This design was run with a modified .lib file in place of the original IHP SG13G2 PDK's. Gate delays, capacitances and power were changed (see the excerpt below), so these are not the results of the original IHP SG13G2. The PDK's .lef, .gds and wire RC files are unchanged.

`config.mk`:
```
export PLATFORM = ihp-sg13g2
export DESIGN_NAME = peripheral_gpio_debounce
export DESIGN_NICKNAME = d
export VERILOG_FILES = /design/src/rtl/peripheral_gpio_debounce.sv
export SDC_FILE = /design/constraint.sdc
export NUM_CORES = 1
export LEC_CHECK = 0
export BUFFER_PORTS_ARGS = -buffer_cell sg13g2_buf_2
export CAP_MARGIN = 20
export CORE_UTILIZATION = 52
export DETAILED_ROUTE_END_ITERATION = 10
export LIB_FILES = /design/modified/sg13g2_stdcell_typ_1p20V_25C.lib
export PLACE_DENSITY = 0.74
export RECOVER_POWER = 50
export SETUP_SLACK_MARGIN = 0.1
export SYNTH_ARGS = -nofsm -noshare
export SYNTH_HDL_FRONTEND = slang
export SYNTH_SLANG_ARGS = --single-unit
```
`constraint.sdc`:
```
create_clock -name PCLK -period 2 [get_ports PCLK]
set_input_delay 0.6 -clock PCLK [delete_from_list [all_inputs] [get_ports PCLK]]
set_output_delay 0.6 -clock PCLK [all_outputs]
set_load 0.02 [all_outputs]
```
`src/rtl/peripheral_gpio_debounce.sv`:
```
// rtl/peripheral_gpio_debounce.sv - pad synchroniser and per-bit debouncer ahead of the GPIO peripheral
module peripheral_gpio_debounce #(
  parameter int PDATA_SIZE  = 8,
  parameter int SYNC_STAGES = 2,
  parameter int CNT_WIDTH   = 8
) (
  input  logic                  PCLK,
  input  logic                  PRESET,
  input  logic                  enable,
  input  logic [CNT_WIDTH-1:0]  debounce_limit,
  input  logic [PDATA_SIZE-1:0] pad_i,
  output logic [PDATA_SIZE-1:0] gpio_i,
  output logic [PDATA_SIZE-1:0] rise_o,
  output logic [PDATA_SIZE-1:0] fall_o,
  output logic                  event_o
);

  logic [SYNC_STAGES-1:0][PDATA_SIZE-1:0] sync_q;
  logic [PDATA_SIZE-1:0][CNT_WIDTH-1:0]   cnt_q, cnt_d;
  logic [PDATA_SIZE-1:0]                  gpio_q, gpio_d;
  logic [PDATA_SIZE-1:0]                  rise_q, rise_d;
  logic [PDATA_SIZE-1:0]                  fall_q, fall_d;
  logic                                   event_q, event_d;
  logic [PDATA_SIZE-1:0]                  sync_s;

  assign sync_s = sync_q[SYNC_STAGES-1];

  // ">=" lets a lowered limit take effect immediately instead of wrapping the count
  always_comb begin
    cnt_d  = '0;
    gpio_d = gpio_q;
    rise_d = '0;
    fall_d = '0;
    if (enable) begin
      for (int b = 0; b < PDATA_SIZE; b++) begin
        if (sync_s[b] == gpio_q[b]) begin
          cnt_d[b] = '0;
        end else if (cnt_q[b] >= debounce_limit) begin
          gpio_d[b] = sync_s[b];
          rise_d[b] = sync_s[b];
          fall_d[b] = ~sync_s[b];
          cnt_d[b]  = '0;
        end else begin
          cnt_d[b] = cnt_q[b] + CNT_WIDTH'(1);
        end
      end
    end
    event_d = |(rise_d | fall_d);
  end

  always_ff @(posedge PCLK or posedge PRESET) begin
    if (PRESET) begin
      sync_q  <= '0;
      cnt_q   <= '0;
      gpio_q  <= '0;
      rise_q  <= '0;
      fall_q  <= '0;
      event_q <= 1'b0;
    end else begin
      sync_q  <= {sync_q[SYNC_STAGES-2:0], pad_i};
      cnt_q   <= cnt_d;
      gpio_q  <= gpio_d;
      rise_q  <= rise_d;
      fall_q  <= fall_d;
      event_q <= event_d;
    end
  end

  assign gpio_i  = gpio_q;
  assign rise_o  = rise_q;
  assign fall_o  = fall_q;
  assign event_o = event_q;

endmodule

```
`ihp-sg13g2_excerpts/config.mk`:
```
# From ihp-sg13g2/config.mk (excerpt)
# A value set with ?= is a default, which the design's own settings replace.
export DONT_USE_CELLS += \
sg13g2_lgcp_1 \
sg13g2_sighold \
sg13g2_slgcp_1 \
sg13g2_dfrbp_2
export MIN_ROUTING_LAYER    ?= Metal2
export MAX_ROUTING_LAYER    ?= Metal5
```
`ihp-sg13g2_excerpts/tech.lef`:
```
# From ihp-sg13g2/lef/sg13g2_tech.lef (excerpt)
LAYER Metal1
  TYPE ROUTING ;
  DIRECTION HORIZONTAL ;
  PITCH 0.42 ;
  WIDTH 0.16 ;
END Metal1
LAYER Metal2
  TYPE ROUTING ;
  DIRECTION VERTICAL ;
  PITCH 0.48 ;
  WIDTH 0.20 ;
END Metal2
LAYER Metal3
  TYPE ROUTING ;
  DIRECTION HORIZONTAL ;
  PITCH 0.42 ;
  WIDTH 0.20 ;
END Metal3
LAYER Metal4
  TYPE ROUTING ;
  DIRECTION VERTICAL ;
  PITCH 0.48 ;
  WIDTH 0.20 ;
END Metal4
LAYER Metal5
  TYPE ROUTING ;
  DIRECTION HORIZONTAL ;
  PITCH 0.42 ;
  WIDTH 0.20 ;
END Metal5
# From ihp-sg13g2/lef/sg13g2_stdcell.lef (excerpt)
SITE CoreSite
  CLASS CORE ;
  SIZE 0.48 BY 3.78 ;
END CoreSite
```
`ihp-sg13g2_excerpts/setRC.tcl`:
```
# From ihp-sg13g2/setRC.tcl (excerpt)
# Resistance in kohm and capacitance in pF, per um of wire. Final timing uses extracted values instead.
set_layer_rc -layer Metal2 -resistance 2.53519E-03 -capacitance 1.69121E-04
set_layer_rc -layer Metal3 -resistance 1.54329E-03 -capacitance 1.82832E-04
set_layer_rc -layer Metal4 -resistance 6.31424E-04 -capacitance 1.66454E-04
set_layer_rc -layer Metal5 -resistance 6.84051E-04 -capacitance 8.57431E-05
set_wire_rc -signal -resistance 2.07259E-03 -capacitance 1.73072E-04
set_wire_rc -clock -resistance 2.48603E-03 -capacitance 1.44812E-04
```
`ihp-sg13g2_excerpts/modified/cells.lib`:
```
/* Modified .lib (not the original IHP SG13G2 values) */
/* An excerpt, not the whole library; the values are the modified ones that the flow read. It holds,
   for a selection of cell families, the type with the most instances after synthesis of run 1. Some
   cells of the worst setup path after synthesis of run 1 are included. Delay tables are given for
   some arcs of that path, cut to the rows and columns near its slews and loads. Of an arc's
   conditions, only those that set its delay on the path are kept. The other tables are samples, cut
   to their first index points. Everything else is left out. */
/* /design/modified/sg13g2_stdcell_typ_1p20V_25C.lib (modified) */
library (sg13g2_stdcell_typ_1p20V_25C) {
  delay_model : table_lookup;
  capacitive_load_unit (1,pf);
  leakage_power_unit : "1pW";
  time_unit : "1ns";
  voltage_unit : "1V";
  input_threshold_pct_fall : 50;
  input_threshold_pct_rise : 50;
  nom_voltage : 1.2;
  output_threshold_pct_fall : 50;
  output_threshold_pct_rise : 50;
  slew_lower_threshold_pct_fall : 20;
  slew_lower_threshold_pct_rise : 20;
  slew_upper_threshold_pct_fall : 80;
  slew_upper_threshold_pct_rise : 80;
  power_lut_template (POWER_7x7ds1) {
    variable_1 : input_transition_time;
    variable_2 : total_output_net_capacitance;
  }
  lu_table_template (TIMING_DELAY_7x7ds1) {
    variable_1 : input_net_transition;
    variable_2 : total_output_net_capacitance;
  }
  power_lut_template (passive_POWER_7x1ds1) {
    variable_1 : input_transition_time;
  }
  cell (sg13g2_a21oi_1) {
    area : 9.072;
    cell_leakage_power : 136.228;
    pin (Y) {
      direction : "output";
      function : "!((A1*A2)+B1)";
    }
    pin (A1) {
      direction : "input";
      capacitance : 0.00331531;
    }
    pin (A2) {
      direction : "input";
      capacitance : 0.00335444;
    }
    pin (B1) {
      direction : "input";
      capacitance : 0.00316612;
    }
  }
  cell (sg13g2_a221oi_1) {
    area : 14.5152;
    pin (Y) {
      direction : "output";
      function : "!((A1*A2)+(B1*B2)+C1)";
      timing () {
        related_pin : "A2";
        timing_sense : negative_unate;
        timing_type : combinational;
        when : "(A1 * B1 * !B2 * !C1)";
        cell_rise (TIMING_DELAY_7x7ds1) {
          index_1 ("0.0186, 0.0966");
          index_2 ("0.001, 0.0234, 0.039");
          values ( \
            "0.107945, 0.289634, 0.414513", \
            "0.135488, 0.318321, 0.443388" \
          );
        }
      }
    }
    pin (A1) {
      direction : "input";
      capacitance : 0.00326321;
    }
    pin (A2) {
      direction : "input";
      capacitance : 0.00330272;
    }
    pin (B1) {
      direction : "input";
      capacitance : 0.00321698;
    }
    pin (B2) {
      direction : "input";
      capacitance : 0.00332265;
    }
    pin (C1) {
      direction : "input";
      capacitance : 0.00314149;
    }
  }
  cell (sg13g2_and2_1) {
    area : 9.072;
    cell_leakage_power : 90.8226;
    pin (X) {
      direction : "output";
      function : "(A*B)";
      timing () {
        related_pin : "A";
        timing_sense : positive_unate;
        timing_type : combinational;
        cell_rise (TIMING_DELAY_7x7ds1) {
          index_1 ("0.0186, 0.0966, 0.174");
          index_2 ("0.001, 0.0234, 0.039");
          values ( \
            "0.0543639, 0.110767, 0.146604", \
            "0.0807595, 0.137961, 0.173735", \
            "0.098081, 0.15596, 0.191919" \
          );
        }
      }
    }
    pin (A) {
      direction : "input";
      capacitance : 0.00333075;
    }
    pin (B) {
      direction : "input";
      capacitance : 0.00332232;
    }
  }
  cell (sg13g2_buf_1) {
    area : 7.2576;
    cell_leakage_power : 86.0473;
    pin (X) {
      direction : "output";
      function : "A";
    }
    pin (A) {
      direction : "input";
      capacitance : 0.00230866;
    }
  }
  cell (sg13g2_buf_8) {
    area : 23.5872;
    pin (X) {
      direction : "output";
      function : "A";
      timing () {
        related_pin : "A";
        timing_sense : positive_unate;
        timing_type : combinational;
        cell_fall (TIMING_DELAY_7x7ds1) {
          index_1 ("0.0186, 0.0966, 0.174");
          index_2 ("0.001, 0.1872, 0.312");
          values ( \
            "0.0422373, 0.0861513, 0.110082", \
            "0.0671327, 0.111857, 0.135828", \
            "0.0837078, 0.129882, 0.153863" \
          );
        }
      }
    }
    pin (A) {
      direction : "input";
      capacitance : 0.0087371;
    }
  }
  cell (sg13g2_dfrbpq_1) {
    area : 48.9888;
    cell_leakage_power : 367.572;
    pin (Q) {
      direction : "output";
      function : "IQ";
      timing () {
        related_pin : "CLK";
        timing_sense : non_unate;
        timing_type : rising_edge;
        cell_rise (TIMING_DELAY_7x7ds1) {
          index_1 ("0.0186, 0.0966, 0.174");
          index_2 ("0.001, 0.0234");
          values ( \
            "0.12505, 0.177245", \
            "0.155106, 0.207762", \
            "0.175642, 0.2282" \
          );
        }
      }
    }
    pin (CLK) {
      direction : "input";
      capacitance : 0.00285277;
      internal_power () {
        rise_power (passive_POWER_7x1ds1) {
          index_1 ("0.0186, 0.0966");
          values ( \
            "0.0118201, 0.0114067" \
          );
        }
      }
    }
    pin (D) {
      direction : "input";
      capacitance : 0.00146221;
    }
    pin (RESET_B) {
      direction : "input";
      capacitance : 0.00523926;
    }
    ff (IQ,IQN) {
      clear : "RESET_B'";
      clocked_on : "CLK";
      next_state : "D";
    }
  }
  cell (sg13g2_inv_1) {
    area : 5.4432;
    cell_leakage_power : 69.9336;
    pin (Y) {
      direction : "output";
      function : "!(A)";
      timing () {
        related_pin : "A";
        timing_sense : negative_unate;
        timing_type : combinational;
        cell_rise (TIMING_DELAY_7x7ds1) {
          index_1 ("0.0186, 0.0966, 0.174");
          index_2 ("0.001, 0.0234");
          values ( \
            "0.0123388, 0.0509381", \
            "0.0239, 0.0764274", \
            "0.0296756, 0.096618" \
          );
        }
      }
    }
    pin (A) {
      direction : "input";
      capacitance : 0.0040431;
    }
  }
  cell (sg13g2_mux2_1) {
    area : 18.144;
    cell_leakage_power : 157.657;
    pin (X) {
      direction : "output";
      function : "(!S*A0)+(S*A1)";
      timing () {
        related_pin : "A0";
        timing_sense : positive_unate;
        timing_type : combinational;
        cell_rise (TIMING_DELAY_7x7ds1) {
          index_1 ("0.0186, 0.0966, 0.174");
          index_2 ("0.001, 0.0234, 0.039");
          values ( \
            "0.0692086, 0.131073, 0.169959", \
            "0.100319, 0.162475, 0.201445", \
            "0.121489, 0.184428, 0.223523" \
          );
        }
      }
    }
    pin (A0) {
      direction : "input";
      capacitance : 0.00289177;
    }
    pin (A1) {
      direction : "input";
      capacitance : 0.00299999;
    }
    pin (S) {
      direction : "input";
      capacitance : 0.00525232;
    }
  }
  cell (sg13g2_nand2_1) {
    area : 7.2576;
    cell_leakage_power : 47.1224;
    pin (Y) {
      direction : "output";
      function : "!(A*B)";
      timing () {
        related_pin : "B";
        timing_sense : negative_unate;
        timing_type : combinational;
        cell_fall (TIMING_DELAY_7x7ds1) {
          index_1 ("0.0186, 0.0966");
          index_2 ("0.001, 0.0234");
          values ( \
            "0.0227896, 0.0833138", \
            "0.0388014, 0.107289" \
          );
        }
      }
    }
    pin (A) {
      direction : "input";
      capacitance : 0.00343426;
    }
    pin (B) {
      direction : "input";
      capacitance : 0.00354396;
    }
  }
  cell (sg13g2_nor2_1) {
    area : 7.2576;
    cell_leakage_power : 64.6803;
    pin (Y) {
      direction : "output";
      function : "!(A+B)";
      internal_power () {
        related_pin : "B";
        rise_power (POWER_7x7ds1) {
          index_1 ("0.0186, 0.0966");
          index_2 ("0.001, 0.0234");
          values ( \
            "0.00287702, 0.00341514", \
            "0.00276958, 0.0030889" \
          );
        }
      }
    }
    pin (A) {
      direction : "input";
      capacitance : 0.00380085;
    }
    pin (B) {
      direction : "input";
      capacitance : 0.00364882;
    }
  }
  cell (sg13g2_nor4_2) {
    area : 21.7728;
    pin (Y) {
      direction : "output";
      function : "!(A+B+C+D)";
      timing () {
        related_pin : "B";
        timing_sense : negative_unate;
        timing_type : combinational;
        cell_rise (TIMING_DELAY_7x7ds1) {
          index_1 ("0.0186, 0.0966");
          index_2 ("0.001, 0.0468, 0.078");
          values ( \
            "0.100018, 0.358336, 0.53178", \
            "0.123866, 0.383434, 0.557224" \
          );
        }
      }
    }
    pin (A) {
      direction : "input";
      capacitance : 0.0071986;
    }
    pin (B) {
      direction : "input";
      capacitance : 0.00714645;
    }
    pin (C) {
      direction : "input";
      capacitance : 0.00709007;
    }
    pin (D) {
      direction : "input";
      capacitance : 0.00691746;
    }
  }
  cell (sg13g2_o21ai_1) {
    area : 9.072;
    cell_leakage_power : 100.046;
    pin (Y) {
      direction : "output";
      function : "!((A1+A2)*B1)";
      timing () {
        related_pin : "A2";
        timing_sense : negative_unate;
        timing_type : combinational;
        cell_fall (TIMING_DELAY_7x7ds1) {
          index_1 ("0.0186, 0.0966, 0.174");
          index_2 ("0.001, 0.0234");
          values ( \
            "0.0306715, 0.104265", \
            "0.0488012, 0.131618", \
            "0.0587116, 0.154169" \
          );
        }
      }
    }
    pin (A1) {
      direction : "input";
      capacitance : 0.00458531;
    }
    pin (A2) {
      direction : "input";
      capacitance : 0.00454322;
    }
    pin (B1) {
      direction : "input";
      capacitance : 0.0043651;
    }
  }
  cell (sg13g2_or2_1) {
    area : 9.072;
    cell_leakage_power : 73.5328;
    pin (X) {
      direction : "output";
      function : "(A+B)";
      timing () {
        related_pin : "A";
        timing_sense : positive_unate;
        timing_type : combinational;
        cell_rise (TIMING_DELAY_7x7ds1) {
          index_1 ("0.0186, 0.0966");
          index_2 ("0.001, 0.0234");
          values ( \
            "0.0467844, 0.101543", \
            "0.0776302, 0.132823" \
          );
        }
      }
    }
    pin (A) {
      direction : "input";
      capacitance : 0.00271563;
    }
    pin (B) {
      direction : "input";
      capacitance : 0.00252683;
    }
  }
  cell (sg13g2_xnor2_1) {
    area : 14.5152;
    cell_leakage_power : 233.72;
    pin (Y) {
      direction : "output";
      function : "!(A^B)";
      timing () {
        related_pin : "A";
        timing_sense : non_unate;
        timing_type : combinational;
        cell_rise (TIMING_DELAY_7x7ds1) {
          index_1 ("0.0186, 0.0966");
          index_2 ("0.001, 0.0234, 0.039");
          values ( \
            "0.0326377, 0.111849, 0.165808", \
            "0.0491627, 0.13115, 0.185327" \
          );
        }
      }
      internal_power () {
        related_pin : "B";
        rise_power (POWER_7x7ds1) {
          index_1 ("0.0186, 0.0966, 0.174");
          index_2 ("0.001, 0.0234");
          values ( \
            "0.00779557, 0.00776317", \
            "0.00746512, 0.00761962", \
            "0.00747059, 0.00763328" \
          );
        }
      }
    }
    pin (A) {
      direction : "input";
      capacitance : 0.00618397;
    }
    pin (B) {
      direction : "input";
      capacitance : 0.00559714;
    }
  }
}
```
Results with the modified .lib:
Word level (Yosys, flattened, before mapping) --
Index checks and enable logic that the tools add are counted.
Storage, ports and cells: register bits 105
Cells by class: $add $sub $neg 8, order comparisons 8, equal/unequal tests 8, mux-type cells 51, bitwise logic cells 17, reductions and logical operators 9
Operators with widths (count):
- 8-bit two-way mux | 18
- 8-bit by 1-bit adder with 8-bit output (second input constant) | 8
- 8-bit >= comparator | 8
- 64-bit two-way mux | 1
- 1-bit two-way mux | 32
- 3-bit AND reduction | 8
- 1-bit NOT | 16
- 1-bit equality test | 8
- 8-bit OR | 1
- 8-bit OR reduction | 1

Logic depth before layout (Yosys ltp) --
Gate-level depths: netlist of run 1.
depth after elaboration 6, mapped depth 11, depth with buffers taken out 8

Worst setup path before layout of run 1 --
No wires, ideal clock.
kind in2reg, start input port debounce_limit[0], end register cnt_q[41] (netlist bit), library setup time 0.102 ns, data arrival time 1.556 ns, slack 0.343 ns, stages 10, path through buf_16 nor2b_2 nand2_1 a221oi_1 nor3_2 nor4_2 o21ai_1 nor2b_1 buf_8 nor3_2
RTL lines:
- start: declaration | RTL line 10 | input logic [CNT_WIDTH-1:0] debounce_limit,
- end signal: assignment | RTL line 61 | cnt_q <= cnt_d;
- end: declaration | RTL line 19 | logic [PDATA_SIZE-1:0][CNT_WIDTH-1:0] cnt_q, cnt_d;

Cells and area after synthesis of run 1, for the excerpt's cell types --
Cells by type:
- dfrbpq_1 | count 105, area 5143.8 um^2
- nor2_1 | count 76, area 551.6 um^2
- nand2_1 | count 55, area 399.2 um^2
- inv_1 | count 51, area 277.6 um^2
- xnor2_1 | count 38, area 551.6 um^2
- o21ai_1 | count 33, area 299.4 um^2
- a21oi_1 | count 25, area 226.8 um^2
- and2_1 | count 19, area 172.4 um^2
- buf_1 | count 16, area 116.1 um^2
- a221oi_1 | count 13, area 188.7 um^2
- mux2_1 | count 8, area 145.2 um^2
- nor4_2 | count 3, area 65.3 um^2
- or2_1 | count 2, area 18.1 um^2
- buf_8 | count 1, area 23.6 um^2
- other types (20) | count 188, area 2069.8 um^2
- total | count 633, area 10249.1 um^2

Slew, load and delay along the worst setup path after synthesis of run 1 --
No wires, ideal clock.
Start of the path: kind in2reg, arrival at the input port 0.6000 ns
Arcs:
- buf_16 | timing arc A->X, edges rise->rise, input transition 0.0000 ns, load capacitance 0.0287 pF, arc delay 0.0352 ns
- nor2b_2 | timing arc B_N->Y, edges rise->rise, input transition 0.0136 ns, load capacitance 0.0074 pF, arc delay 0.0894 ns
- nand2_1 | timing arc B->Y, edges rise->fall, input transition 0.0544 ns, load capacitance 0.0032 pF, arc delay 0.0366 ns
- a221oi_1 | timing arc A2->Y, edges fall->rise, input transition 0.0226 ns, load capacitance 0.0142 pF, arc delay 0.2168 ns
- nor3_2 | timing arc A->Y, edges rise->fall, input transition 0.2223 ns, load capacitance 0.0182 pF, arc delay 0.1125 ns
- nor4_2 | timing arc B->Y, edges fall->rise, input transition 0.0763 ns, load capacitance 0.0048 pF, arc delay 0.1392 ns
- o21ai_1 | timing arc A2->Y, edges rise->fall, input transition 0.1034 ns, load capacitance 0.0128 pF, arc delay 0.0940 ns
- nor2b_1 | timing arc B_N->Y, edges fall->fall, input transition 0.0740 ns, load capacitance 0.0086 pF, arc delay 0.0952 ns
- buf_8 | timing arc A->X, edges fall->fall, input transition 0.0545 ns, load capacitance 0.0581 pF, arc delay 0.0673 ns
- nor3_2 | timing arc A->Y, edges fall->rise, input transition 0.0255 ns, load capacitance 0.0014 pF, arc delay 0.0696 ns
At the end point: data arrival time 1.5557 ns, data required time 1.8984 ns, slack 0.3427 ns

Results with the modified .lib:
==> flow_results.xml, run 1 <==
<?xml version="1.0" encoding="UTF-8"?>
<metrics>
  <group name="sta">
    <metric name="timing.final.max_slew_violations" unit="">0</metric>
    <metric name="max_slew_margin" unit="%">85.2</metric>
    <metric name="grt_setup_unrepaired" unit="">no</metric>
    <metric name="timing_hold_violations_final" unit="">0</metric>
    <metric name="max_slew.worst_pin.slew" unit="ns">0.372</metric>
    <metric name="final_layout_setup_total_negative_slack" unit="ns">0</metric>
    <metric name="final_min_period_over_clock_period" unit="%">85.5</metric>
    <metric name="final.min_clock_period" unit="ns">1.71</metric>
    <metric name="skew" unit="ns">0.0108</metric>
    <metric name="number_of_max_fanout_violations_in_the_final_report" unit="">1</metric>
    <metric name="timing.fmax" unit="MHz">585</metric>
    <metric name="setup_viol_count_final" unit="">0</metric>
  </group>
  <group name="floorplan">
    <metric name="area_of_the_die" unit="um^2">30800</metric>
    <metric name="top_level_ports" unit="">44</metric>
    <metric name="chipWidth" unit="um">175</metric>
    <metric name="floorplan.initialDensity" unit="%">53.9</metric>
    <metric name="core" unit="um^2">19000</metric>
    <metric name="die_height" unit="um">175</metric>
    <metric name="floorplan.tapcells" unit="">0</metric>
    <metric name="std_cell_rows" unit="">36</metric>
  </group>
  <group name="clock_tree">
    <metric name="clk-insertion-delay-late" unit="ns">0.19</metric>
    <metric name="cts_tree" unit="">built</metric>
    <metric name="cts_hold_buffers" unit="">0</metric>
    <metric name="clk_pin_slew_worst_setup_hold_paths" unit="ns">0.02</metric>
    <metric name="cts.path.max_buffers" unit="">2</metric>
    <metric name="clock-root-buffer" unit="">buf_8</metric>
    <metric name="cts.sink_count" unit="">105</metric>
    <metric name="ctsResizeCount" unit="">0</metric>
    <metric name="numCtsBuffers" unit="">17</metric>
    <metric name="post-cts-setup-buffer-count" unit="">0</metric>
    <metric name="htreeDepth" unit="">4</metric>
  </group>
  <group name="pwr">
    <metric name="vdd.ir_drop.worst" unit="mV">12.9</metric>
    <metric name="p_leak" unit="nW">582</metric>
    <metric name="switching_power" unit="uW">796</metric>
    <metric name="power.internal" unit="mW">4.47</metric>
    <metric name="power.share.combinational" unit="%">4.5</metric>
    <metric name="power" unit="mW">5.27</metric>
    <metric name="switching_share" unit="%">15.1</metric>
    <metric name="p_per_area" unit="nW/um^2">463</metric>
    <metric name="power.share.clock" unit="%">36.3</metric>
    <metric name="seqPwrFrac" unit="%">59.2</metric>
  </group>
  <group name="finish">
    <metric name="diodes" unit="">0</metric>
    <metric name="post_route_cells_drive_above_1_share" unit="%">9.36</metric>
    <metric name="final_core_utilization" unit="%">59.9</metric>
    <metric name="flow.area_growth_from_synthesis" unit="%">11.0</metric>
    <metric name="design.final.nets" unit="">719</metric>
    <metric name="final.fill_count" unit="">952</metric>
  </group>
  <group name="worst_setup_path">
    <metric name="setup.worst_path.end_class" unit="">flip-flop</metric>
    <metric name="worst_r2r_endpoint" unit="">cnt_q[41]</metric>
    <metric name="worst_r2r_path_cells" unit="">9</metric>
    <metric name="r2r_slack" unit="ns">0.62</metric>
    <metric name="path_class" unit="">input port to flip-flop</metric>
    <metric name="worstReg2RegStart" unit="">cnt_q[40]</metric>
    <metric name="cp.required" unit="ns">2.08</metric>
    <metric name="worstPathMaxFanout" unit="">8</metric>
    <metric name="cp_data_arrival_time" unit="ns">1.79</metric>
    <metric name="cp-start-kind" unit="">input port</metric>
  </group>
  <group name="global_routing">
    <metric name="antenna_found_initial" unit="">0</metric>
    <metric name="grt_first_pass_wirelength" unit="um">28700</metric>
    <metric name="grt.overflow.total" unit="">0</metric>
    <metric name="grt_max_degree" unit="">17</metric>
    <metric name="number_of_global_route_vias_before_repair" unit="">4364</metric>
    <metric name="grtUsageTotal" unit="%">7.96</metric>
  </group>
  <group name="routing">
    <metric name="route.detailed.vias_per_inst" unit="">6.35</metric>
    <metric name="drt-initial-drc-count" unit="">251</metric>
    <metric name="drt.antenna.violating_nets" unit="">0</metric>
    <metric name="detail_route.wirelength" unit="um">17400</metric>
    <metric name="drt_pass1_iterations" unit="">4</metric>
    <metric name="avgRoutedWirePerCell" unit="um">24.7</metric>
    <metric name="detail_route.drc_violations" unit="">0</metric>
    <metric name="vias" unit="">4476</metric>
  </group>
  <group name="synthesis">
    <metric name="syn_avg_cell_area" unit="um^2">16.2</metric>
    <metric name="seq_area_frac_synth" unit="%">50.2</metric>
    <metric name="yosysWarnings" unit="">1</metric>
    <metric name="synth.largest_area_cell" unit="">dfrbpq_1</metric>
    <metric name="yosys_most_used_dff" unit="">dfrbpq_1</metric>
    <metric name="synth_fp_nets" unit="">652</metric>
    <metric name="post_synthesis_sequential_element_count" unit="">105</metric>
    <metric name="post_synth_inst_count" unit="">633</metric>
    <metric name="synth.top_cell.area_share" unit="%">50.2</metric>
    <metric name="synth_area_leaders" unit="">dfrbpq_1, nor2_1, xnor2_1, nand2_1, xor2_1</metric>
    <metric name="synth.cell_area" unit="um^2">10200</metric>
    <metric name="netlist-cell-type-count" unit="">34</metric>
  </group>
  <group name="job">
    <metric name="maxCapViolations" unit="">0</metric>
  </group>
  <group name="status">
    <metric name="violations_in_the_final_reports" unit="">max-fanout violations</metric>
    <metric name="status" unit="">finished with violations</metric>
  </group>
  <group name="placement">
    <metric name="io_buffer_count" unit="">43</metric>
    <metric name="detailed_place_hpwl" unit="um">13300</metric>
    <metric name="gp_congestion" unit="">0.462</metric>
  </group>
  <group name="worst_hold_path">
    <metric name="hp-class" unit="">flip-flop to flip-flop</metric>
    <metric name="worstHoldStart" unit="">sync_q[6]</metric>
    <metric name="min_delay_path_depth" unit="">0</metric>
    <metric name="whs_endpoint" unit="">sync_s[6]</metric>
  </group>
</metrics>
[power by group through the flow]
| stage | Sequential, mW | Combinational (mW) | Clock (mW) |
|---|---|---|---|
| 2_1_floorplan | 3.14 | 0.170 | 0 |
| 3_3_place_gp | 3.13 | 0.229 | 0 |
| 4_1_cts | 3.12 | 0.238 | 1.94 |
| 6_report | 3.12 | 0.236 | 1.91 |
| 3_5_place_dp | 3.14 | 0.236 | 0 |
| 5_1_grt | 3.12 | 0.258 | 2.02 |
[cell type report]
type                    count  area, um^2  share of cell area [%]
inverters                  52         285                    2.50
flip-flops and latches    105        5140                    45.2
repair buffers             79         624                    5.49
multi-input cells         445        4510                    39.7
clock buffers              24         813                    7.14
[worst max path at each step]
stage / slack [ns] / cells after the start / endpoint / from
6_report: 0.29 / 10 / cnt_q[41] / debounce_limit[0]
5_1_grt: 0.23 / 10 / cnt_q[41] / debounce_limit[0]
4_1_cts: 0.33 / 10 / cnt_q[41] / debounce_limit[0]
3_5_place_dp: 0.14 / 10 / cnt_q[41] / debounce_limit[0]
3_3_place_gp: 0.18 / 10 / cnt_q[41] / debounce_limit[0]
2_1_floorplan: 0.14 / 1 / cnt_q[0] / PRESET
[cell usage in the layout (no fill, tap or decap), drive strengths merged]
master / count
nand3: 27
mux2: 8
a221oi: 13
a21o: 3
nand4: 9
a22oi: 11
nor2: 76
or3: 1
dfrbpq: 105
or2: 2
xor2: 25
nand3b: 2
and2: 19
or4: 1
nor2b: 14
and3: 9
nor3: 35
inv: 52
nor4: 10
and4: 2
o21ai: 33
nand2: 55
buf: 103
xnor2: 38
a21oi: 25
nand2b: 27
[metrics by stage]
stage / instances / hold slack [ns] / setup WS [ns] / area, um^2
after floorplan: 633 / 0.146 / 0.145 / 10200
after global placement: 681 / 0.147 / 0.177 / 10600
after detailed placement: 681 / 0.147 / 0.140 / 10600
after CTS: 705 / 0.151 / 0.328 / 11400
after global routing: 705 / 0.152 / 0.233 / 11400
final: 705 / 0.150 / 0.290 / 11400
[worst max-delay path, stage by stage]
cell      delay (ns)
buf_2           0.06
nor2b_2         0.11
nand2_1         0.04
a221oi_1        0.27
nor3_2          0.14
nor4_2          0.15
o21ai_1         0.13
nor2b_1         0.09
buf_2           0.11
nor3_2          0.09
[metal layers]
metal	part of all wire (%)	vias up	routed length, um	global-route usage [%]
Metal1	-	2328	-	-
Metal2	56	2030	9800	21.6
Metal3	40	118	6980	11.2
Metal4	3.7	0	646	0.235
Metal5	0	-	0	0
[logic make-up (layout without fill, tap and decap cells)]
logic type / count (synthesis) / after routing / synth area share (%)
simple gates: 289 / 289 / 25.2
flops: 105 / 105 / 50.2
compound gates: 85 / 85 / 8.51
buf+inv: 83 / 155 / 5.79
xor+xnor: 63 / 63 / 8.92
mux: 8 / 8 / 1.42
[cells in the mapped netlist, types with 2 or more instances]
master,instances
dfrbpq_1,105
nor2_1,76
nand2_1,55
inv_1,51
xnor2_1,38
o21ai_1,33
nand2b_1,27
nand3_1,27
nor3_1,26
a21oi_1,25
xor2_1,25
and2_1,19
buf_1,16
a221oi_1,13
nor2b_1,13
buf_2,12
a22oi_1,11
and3_1,9
nand4_1,9
nor3_2,9
mux2_1,8
nor4_1,7
a21o_1,3
nor4_2,3
and4_1,2
nand3b_1,2
or2_1,2
[state kept, by name (all words and copies together) (netlist names)]
| register | flops |
|---|---|
| cnt_q | 64 |
| fall_o | 8 |
| gpio_i | 8 |
| rise_o | 8 |
| sync_q | 8 |
| sync_s | 8 |
| event_o | 1 |
No activity file was read; power rests on OpenSTA's default activity.
==> run 2, diff against run 1 <==
==> constraint.sdc (replaced) <==
create_clock -name PCLK -period 2.1 [get_ports PCLK]
set_input_delay 0.63 -clock PCLK [delete_from_list [all_inputs] [get_ports PCLK]]
set_output_delay 0.63 -clock PCLK [all_outputs]
set_load 0.02 [all_outputs]
Results with the modified .lib:
==> run 2 against run 1 <==
  * The run still ends with max-fanout violations unresolved
  * Clock power down 5%
  * Die area is the same
  * Wire length up 0.26%
  * Core utilization grew 0.076 points
  * Critical path depth increased by 1
  * Global-route usage decreased by 0.10 points
  * Power decreased by 4.7%
  * Non-clock buffer count up 2
  * Combinational power decreased by 5%
  * Final cell count grew 0.28%
  * Worst hold slack is essentially flat
  * Critical endpoint is now cnt_q[10]
  * Sequential power shrank 5%
  * Highest routed layer unchanged
==> flow_results.xml, run 2 (synthesis results as in run 1) <==
<?xml version="1.0" encoding="UTF-8"?>
<metrics>
  <group name="status">
    <metric name="status" unit="">finished with violations</metric>
    <metric name="violations_in_the_final_reports" unit="">max-fanout violations</metric>
  </group>
  <group name="finish">
    <metric name="layout.cells.non_filler" unit="">707</metric>
    <metric name="largest_register_ffs" unit="">64</metric>
    <metric name="flow.area_growth_from_synthesis" unit="%">11.2</metric>
    <metric name="commonest_non_fill_non_tap_cells_in_the_layout" unit="">dfrbpq_1, nor2_1, nand2_1, buf_1, inv_1</metric>
    <metric name="final_common_cell" unit="">dfrbpq_1</metric>
    <metric name="diodes" unit="">0</metric>
    <metric name="final.fill_count" unit="">974</metric>
    <metric name="multi_input_comb_area" unit="um^2">4520</metric>
    <metric name="regMostFlops" unit="">cnt_q</metric>
    <metric name="design.final.nets" unit="">721</metric>
    <metric name="area.sequential" unit="um^2">5140</metric>
    <metric name="post_route_cells_drive_above_1_share" unit="%">9.19</metric>
  </group>
  <group name="clock_tree">
    <metric name="clk_pin_slew_worst_setup_hold_paths" unit="ns">0.02</metric>
    <metric name="numCtsBuffers" unit="">17</metric>
    <metric name="cts_hold_buffers" unit="">0</metric>
    <metric name="clock-root-buffer" unit="">buf_8</metric>
    <metric name="htreeDepth" unit="">4</metric>
    <metric name="cts.sink_count" unit="">105</metric>
    <metric name="clk-insertion-delay-late" unit="ns">0.19</metric>
    <metric name="cts.path.max_buffers" unit="">2</metric>
    <metric name="cts_tree" unit="">built</metric>
  </group>
  <group name="placement">
    <metric name="detailed_place_hpwl" unit="um">13400</metric>
    <metric name="gp_congestion" unit="">0.466</metric>
    <metric name="placed_cells" unit="">683</metric>
    <metric name="io_buffer_count" unit="">43</metric>
  </group>
  <group name="sta">
    <metric name="skew" unit="ns">0.00771</metric>
    <metric name="final_layout_setup_total_negative_slack" unit="ns">0</metric>
    <metric name="timing.fmax" unit="MHz">574</metric>
    <metric name="timing_hold_violations_final" unit="">0</metric>
    <metric name="setup_viol_count_final" unit="">0</metric>
    <metric name="timing.final.max_slew_violations" unit="">0</metric>
    <metric name="final.min_clock_period" unit="ns">1.74</metric>
    <metric name="max_slew.worst_pin.slew" unit="ns">0.364</metric>
    <metric name="max_slew_margin" unit="%">85.5</metric>
    <metric name="final_min_period_over_clock_period" unit="%">83.0</metric>
    <metric name="grt_setup_unrepaired" unit="">no</metric>
    <metric name="number_of_max_fanout_violations_in_the_final_report" unit="">1</metric>
  </group>
  <group name="worst_setup_path">
    <metric name="cp-start-kind" unit="">input port</metric>
    <metric name="worstPathMaxFanout" unit="">8</metric>
    <metric name="cp_data_arrival_time" unit="ns">1.83</metric>
    <metric name="largest_delay_contributor_family_on_the_critical_path" unit="">simple AND/OR/NAND/NOR gates</metric>
    <metric name="critical_path.cell_chain" unit="">buf_2 -&gt; buf_1 -&gt; nand2b_1 -&gt; o21ai_1 -&gt; a21o_1 -&gt; a221oi_1 -&gt; nor4_1 -&gt; nor4_1 -&gt; buf_1 -&gt; nand2b_1 -&gt; nor2_1</metric>
    <metric name="crit_slowest_cell" unit="">nor4_1</metric>
    <metric name="cp.required" unit="ns">2.19</metric>
    <metric name="setup.worst_path.end_class" unit="">flip-flop</metric>
    <metric name="timing.critical_path.slowest_cell_delay" unit="ns">0.20</metric>
    <metric name="path_class" unit="">input port to flip-flop</metric>
    <metric name="critical_path.n_buffers_inverters" unit="">3</metric>
  </group>
  <group name="floorplan">
    <metric name="chipWidth" unit="um">175</metric>
    <metric name="std_cell_rows" unit="">36</metric>
    <metric name="core" unit="um^2">19000</metric>
    <metric name="floorplan.initialDensity" unit="%">53.9</metric>
    <metric name="die_height" unit="um">175</metric>
    <metric name="top_level_ports" unit="">44</metric>
    <metric name="area_of_the_die" unit="um^2">30800</metric>
    <metric name="floorplan.tapcells" unit="">0</metric>
  </group>
  <group name="routing">
    <metric name="avgRoutedWirePerCell" unit="um">24.7</metric>
    <metric name="detail_route.drc_violations" unit="">0</metric>
    <metric name="vias" unit="">4491</metric>
    <metric name="drt.antenna.violating_nets" unit="">0</metric>
    <metric name="route.detailed.vias_per_inst" unit="">6.35</metric>
    <metric name="drt_pass1_iterations" unit="">5</metric>
    <metric name="drt-initial-drc-count" unit="">270</metric>
    <metric name="detail_route.wirelength" unit="um">17500</metric>
  </group>
  <group name="global_routing">
    <metric name="grtUsageTotal" unit="%">7.85</metric>
    <metric name="antenna_found_initial" unit="">0</metric>
    <metric name="grt.overflow.total" unit="">0</metric>
    <metric name="grt_max_degree" unit="">17</metric>
    <metric name="grt_first_pass_wirelength" unit="um">28500</metric>
    <metric name="number_of_global_route_vias_before_repair" unit="">4500</metric>
  </group>
  <group name="pwr">
    <metric name="p_per_area" unit="nW/um^2">441</metric>
    <metric name="p_leak" unit="nW">578</metric>
    <metric name="vdd.ir_drop.worst" unit="mV">15.8</metric>
  </group>
  <group name="job">
    <metric name="maxCapViolations" unit="">0</metric>
  </group>
  <group name="worst_hold_path">
    <metric name="hp-class" unit="">flip-flop to flip-flop</metric>
  </group>
</metrics>
run 2: cell types whose count changed in the layout (fill, tap and decap cells not counted), sizes merged:
cell,previous run,this run
buf,103,105
run 2: routing by layer:
metal	global-route usage, %	wire (um)
Metal3	11.4	7130
Metal5	0	0
Metal2	21.0	9620
Metal4	0.0735	730
run 2: stage by stage:
stage          setup slack, ns  hold slack [ns]  instance area (um^2)  power (mW)  util [%]
2_1_floorplan            0.215            0.146                 10200        3.15         -
3_3_place_gp            0.0492            0.148                 10600        3.20      55.8
3_5_place_dp           -0.0186            0.147                 10600        3.21      55.8
4_1_cts                  0.196            0.147                 11400        5.04      60.1
5_1_grt                  0.226            0.151                 11400        5.14      59.9
6_report                 0.357            0.151                 11400        5.02      59.9
run 2: what timing repair did:
| item | in CTS | in global routing |
|---|---|---|
| setup buffers | 0 | 0 |
| gates resized for setup | 0 | 1 |
| endpoints found under the setup margin | 0 | 8 |
run 2: cell type report:
cell class / instances / share of cell area, %
Sequential cell: 105 / 45.2
Timing Repair Buffer: 81 / 5.57
Multi-Input combinational cell: 445 / 39.6
Clock buffer: 24 / 7.13
Inverter: 52 / 2.50
run 2: worst register-to-register path, stage by stage (launching register included):
cell      delay, ns
dfrbpq_1       0.22
nor2b_2        0.06
nand2_1        0.03
a221oi_1       0.13
nor4_2         0.25
nor4_2         0.09
o21ai_1        0.17
nor2b_2        0.31
nor3_2         0.09
run 2: final timing paths:
| check | from | endpoint | slack [ns] | depth (start not counted) |
|---|---|---|---|---|
| min | sync_q[0] | sync_s[0] | 0.15 | 0 |
| max reg2reg | cnt_q[40] | cnt_q[41] | 0.66 | 8 |
| min in group asynchronous | PRESET | gpio_i[5] | 0.65 | 2 |
| max | debounce_limit[0] | cnt_q[10] | 0.36 | 11 |
| min reg2reg | sync_q[0] | sync_s[0] | 0.15 | 0 |
| max in group asynchronous | PRESET | cnt_q[28] | 0.93 | 5 |
run 2: report_power, final:
part           total [mW]  internal, mW  switching (mW)
Combinational       0.225        0.0852           0.140
Clock                1.82          1.23           0.593
Sequential           2.97          2.94          0.0283
Total                5.02          4.26           0.761
==> run 3, diff against run 2 <==
--- a/config.mk
+++ b/config.mk
@@ -10,7 +10,7 @@
 export CORE_UTILIZATION = 52
 export DETAILED_ROUTE_END_ITERATION = 10
 export LIB_FILES = /design/modified/sg13g2_stdcell_typ_1p20V_25C.lib
-export PLACE_DENSITY = 0.74
+export PLACE_DENSITY = 0.77
 export RECOVER_POWER = 50
 export SETUP_SLACK_MARGIN = 0.1
 export SYNTH_ARGS = -nofsm -noshare
==> constraint.sdc (replaced) <==
create_clock -name PCLK -period 1.5 [get_ports PCLK]
set_input_delay 0.45 -clock PCLK [delete_from_list [all_inputs] [get_ports PCLK]]
set_output_delay 0.45 -clock PCLK [all_outputs]
set_load 0.02 [all_outputs]
Results with the modified .lib:
==> run 3 against run 2 <==
  * The run still ends with max-fanout violations unresolved
  * Via count up 6.0%
  * Non-clock buffer count up 46
  * Critical path depth up 2
  * Sequential share of layout area down 2.2 points
  * Critical endpoint is now cnt_q[5]
  * Largest cell class unchanged
  * Largest power group unchanged
  * Highest routed layer is now Metal5
==> flow_results.xml, run 3 (synthesis results as in run 1) <==
<?xml version="1.0" encoding="UTF-8"?>
<metrics>
  <group name="pwr">
    <metric name="seqPwrFrac" unit="%">58.7</metric>
    <metric name="switching_power" unit="mW">1.09</metric>
    <metric name="power.share.combinational" unit="%">5.1</metric>
    <metric name="p_leak" unit="nW">544</metric>
    <metric name="p_per_area" unit="nW/um^2">592</metric>
    <metric name="switching_share" unit="%">15.4</metric>
    <metric name="power.share.clock" unit="%">36.2</metric>
    <metric name="vdd.ir_drop.worst" unit="mV">8.52</metric>
    <metric name="power.internal" unit="mW">5.99</metric>
  </group>
  <group name="clock_tree">
    <metric name="numCtsBuffers" unit="">17</metric>
    <metric name="htreeDepth" unit="">4</metric>
    <metric name="clock-root-buffer" unit="">buf_8</metric>
    <metric name="cts.sink_count" unit="">105</metric>
    <metric name="clk-insertion-delay-late" unit="ns">0.20</metric>
    <metric name="cts_tree" unit="">built</metric>
    <metric name="cts.path.max_buffers" unit="">2</metric>
    <metric name="clk_pin_slew_worst_setup_hold_paths" unit="ns">0.02</metric>
  </group>
  <group name="floorplan">
    <metric name="top_level_ports" unit="">44</metric>
    <metric name="floorplan.tapcells" unit="">0</metric>
    <metric name="die_height" unit="um">175</metric>
    <metric name="std_cell_rows" unit="">36</metric>
    <metric name="core" unit="um^2">19000</metric>
    <metric name="floorplan.initialDensity" unit="%">53.9</metric>
    <metric name="chipWidth" unit="um">175</metric>
    <metric name="area_of_the_die" unit="um^2">30800</metric>
  </group>
  <group name="worst_hold_path">
    <metric name="hp-class" unit="">flip-flop to flip-flop</metric>
  </group>
  <group name="sta">
    <metric name="timing.fmax" unit="MHz">749</metric>
    <metric name="grt_setup_unrepaired" unit="">yes</metric>
    <metric name="holdWs" unit="ns">0.151</metric>
    <metric name="timing.final.max_slew_violations" unit="">0</metric>
    <metric name="timing_hold_violations_final" unit="">0</metric>
    <metric name="number_of_max_fanout_violations_in_the_final_report" unit="">1</metric>
    <metric name="setup_viol_count_final" unit="">0</metric>
    <metric name="skew" unit="ns">0.0210</metric>
    <metric name="final_min_period_over_clock_period" unit="%">89.0</metric>
    <metric name="max_slew.worst_pin.slew" unit="ns">0.223</metric>
    <metric name="max_slew_margin" unit="%">91.1</metric>
    <metric name="final.min_clock_period" unit="ns">1.33</metric>
  </group>
  <group name="finish">
    <metric name="regMostFlops" unit="">cnt_q</metric>
    <metric name="final.fill_count" unit="">938</metric>
    <metric name="commonest_non_fill_non_tap_cells_in_the_layout" unit="">dfrbpq_1, nor2_1, buf_1, buf_2, nand2_1</metric>
    <metric name="multi_input_comb_area" unit="um^2">4590</metric>
    <metric name="final_common_cell" unit="">dfrbpq_1</metric>
    <metric name="post_route_cells_drive_above_1_share" unit="%">15.4</metric>
    <metric name="final_core_utilization" unit="%">63.0</metric>
    <metric name="design.final.nets" unit="">767</metric>
    <metric name="area.sequential" unit="um^2">5140</metric>
    <metric name="largest_register_ffs" unit="">64</metric>
    <metric name="diodes" unit="">0</metric>
    <metric name="post_layout_inst_area" unit="um^2">12000</metric>
    <metric name="flow.area_growth_from_synthesis" unit="%">16.8</metric>
    <metric name="layout.cells.non_filler" unit="">753</metric>
  </group>
  <group name="worst_setup_path">
    <metric name="cp.required" unit="ns">1.58</metric>
    <metric name="r2r_slack" unit="ns">0.31</metric>
    <metric name="worstPathMaxFanout" unit="">8</metric>
    <metric name="cp_data_arrival_time" unit="ns">1.42</metric>
    <metric name="setup.worst_path.end_class" unit="">flip-flop</metric>
    <metric name="cp-start-kind" unit="">input port</metric>
    <metric name="path_class" unit="">input port to flip-flop</metric>
  </group>
  <group name="routing">
    <metric name="drt_pass1_iterations" unit="">5</metric>
    <metric name="route.detailed.vias_per_inst" unit="">6.32</metric>
    <metric name="metal2_length" unit="um">10200</metric>
    <metric name="metal3_wire_length" unit="um">7260</metric>
    <metric name="detail_route.drc_violations" unit="">0</metric>
    <metric name="drt.antenna.violating_nets" unit="">0</metric>
    <metric name="detailroute.wirelength.metal4" unit="um">1200</metric>
    <metric name="detail_route.wirelength" unit="um">18700</metric>
    <metric name="drt-initial-drc-count" unit="">282</metric>
    <metric name="vias" unit="">4762</metric>
    <metric name="avgRoutedWirePerCell" unit="um">24.8</metric>
  </group>
  <group name="global_routing">
    <metric name="grtUsageTotal" unit="%">8.30</metric>
    <metric name="number_of_global_route_vias_before_repair" unit="">4630</metric>
    <metric name="grt_first_pass_wirelength" unit="um">29900</metric>
    <metric name="grt_max_degree" unit="">17</metric>
    <metric name="antenna_found_initial" unit="">0</metric>
    <metric name="grt.overflow.total" unit="">0</metric>
  </group>
  <group name="placement">
    <metric name="detailed_place_hpwl" unit="um">13900</metric>
    <metric name="gp_congestion" unit="">0.483</metric>
    <metric name="postPlaceCellArea" unit="um^2">11100</metric>
    <metric name="io_buffer_count" unit="">43</metric>
    <metric name="placed_cells" unit="">726</metric>
  </group>
  <group name="job">
    <metric name="maxCapViolations" unit="">0</metric>
  </group>
  <group name="status">
    <metric name="violations_in_the_final_reports" unit="">max-fanout violations</metric>
    <metric name="status" unit="">finished with violations</metric>
  </group>
</metrics>
[run 3: cell count changes in the layout (fill, tap and decap cells not counted), moves of 4 or more]
| cell | before | now |
|---|---|---|
| a21oi_2 | 0 | 5 |
| buf_1 | 55 | 62 |
| nor3_2 | 9 | 13 |
| a21oi_1 | 25 | 20 |
| buf_4 | 0 | 8 |
| nor3_1 | 26 | 22 |
| buf_2 | 33 | 60 |
| buf_8 | 1 | 5 |
[run 3: power groups by stage]
stage	clock network (mW)	registers, mW	logic [mW]
after detailed placement	0	4.18	0.348
final	2.56	4.16	0.359
after global placement	0	4.18	0.336
after floorplan	0	4.18	0.229
after CTS	2.60	4.16	0.351
after global routing	2.71	4.16	0.391
[run 3: repair_timing]
| action | in CTS | in global routing |
|---|---|---|
| setup buffers | 0 | 3 |
| gates resized for setup | 0 | 14 |
| hold buffers | 0 | 0 |
| setup endpoints to repair | 0 | 21 |
[run 3: critical path: stages]
cell and delay [ns]:
buf_4 0.06, buf_2 0.06, a22oi_1 0.08, and2_1 0.07, o21ai_1 0.07, buf_2 0.06
buf_2 0.05, nand3_1 0.07, a221oi_1 0.14, buf_1 0.09, o21ai_1 0.07, buf_4 0.07
nor2_1 0.06
[run 3: final timing paths]
path                                    from        end  cells after the start
hold / removal                     sync_q[6]  sync_s[6]                      0
hold reg to reg                    sync_q[6]  sync_s[6]                      0
setup / recovery           debounce_limit[2]   cnt_q[5]                     13
setup reg to reg                    cnt_q[4]  rise_o[0]                     12
min in group asynchronous             PRESET  cnt_q[31]                      2
max in group asynchronous             PRESET  cnt_q[22]                      4
[run 3: metrics by stage]
step	worst slack, ns	power [mW]	setup TNS (ns)
3_3_place_gp	0.0129	4.51	0
5_1_grt	0.0919	7.27	0
6_report	0.165	7.08	0
2_1_floorplan	0.0233	4.41	0
4_1_cts	0.124	7.11	0
3_5_place_dp	-0.0488	4.53	-0.661
[run 3: metal layers]
| metal | track usage (%) | vias up | part of all wire, % |
|---|---|---|---|
| Metal5 | 0 | - | 0.091 |
| Metal4 | 0.118 | 2 | 6.4 |
| Metal3 | 11.5 | 188 | 39 |
| Metal2 | 23.0 | 2146 | 55 |
| Metal1 | - | 2426 | - |
[run 3: layout make-up]
class	count	area share [%]
Sequential cell	105	43.0
Multi-Input combinational cell	445	38.3
Timing Repair Buffer	127	9.53
Clock buffer	24	6.79
Inverter	52	2.39
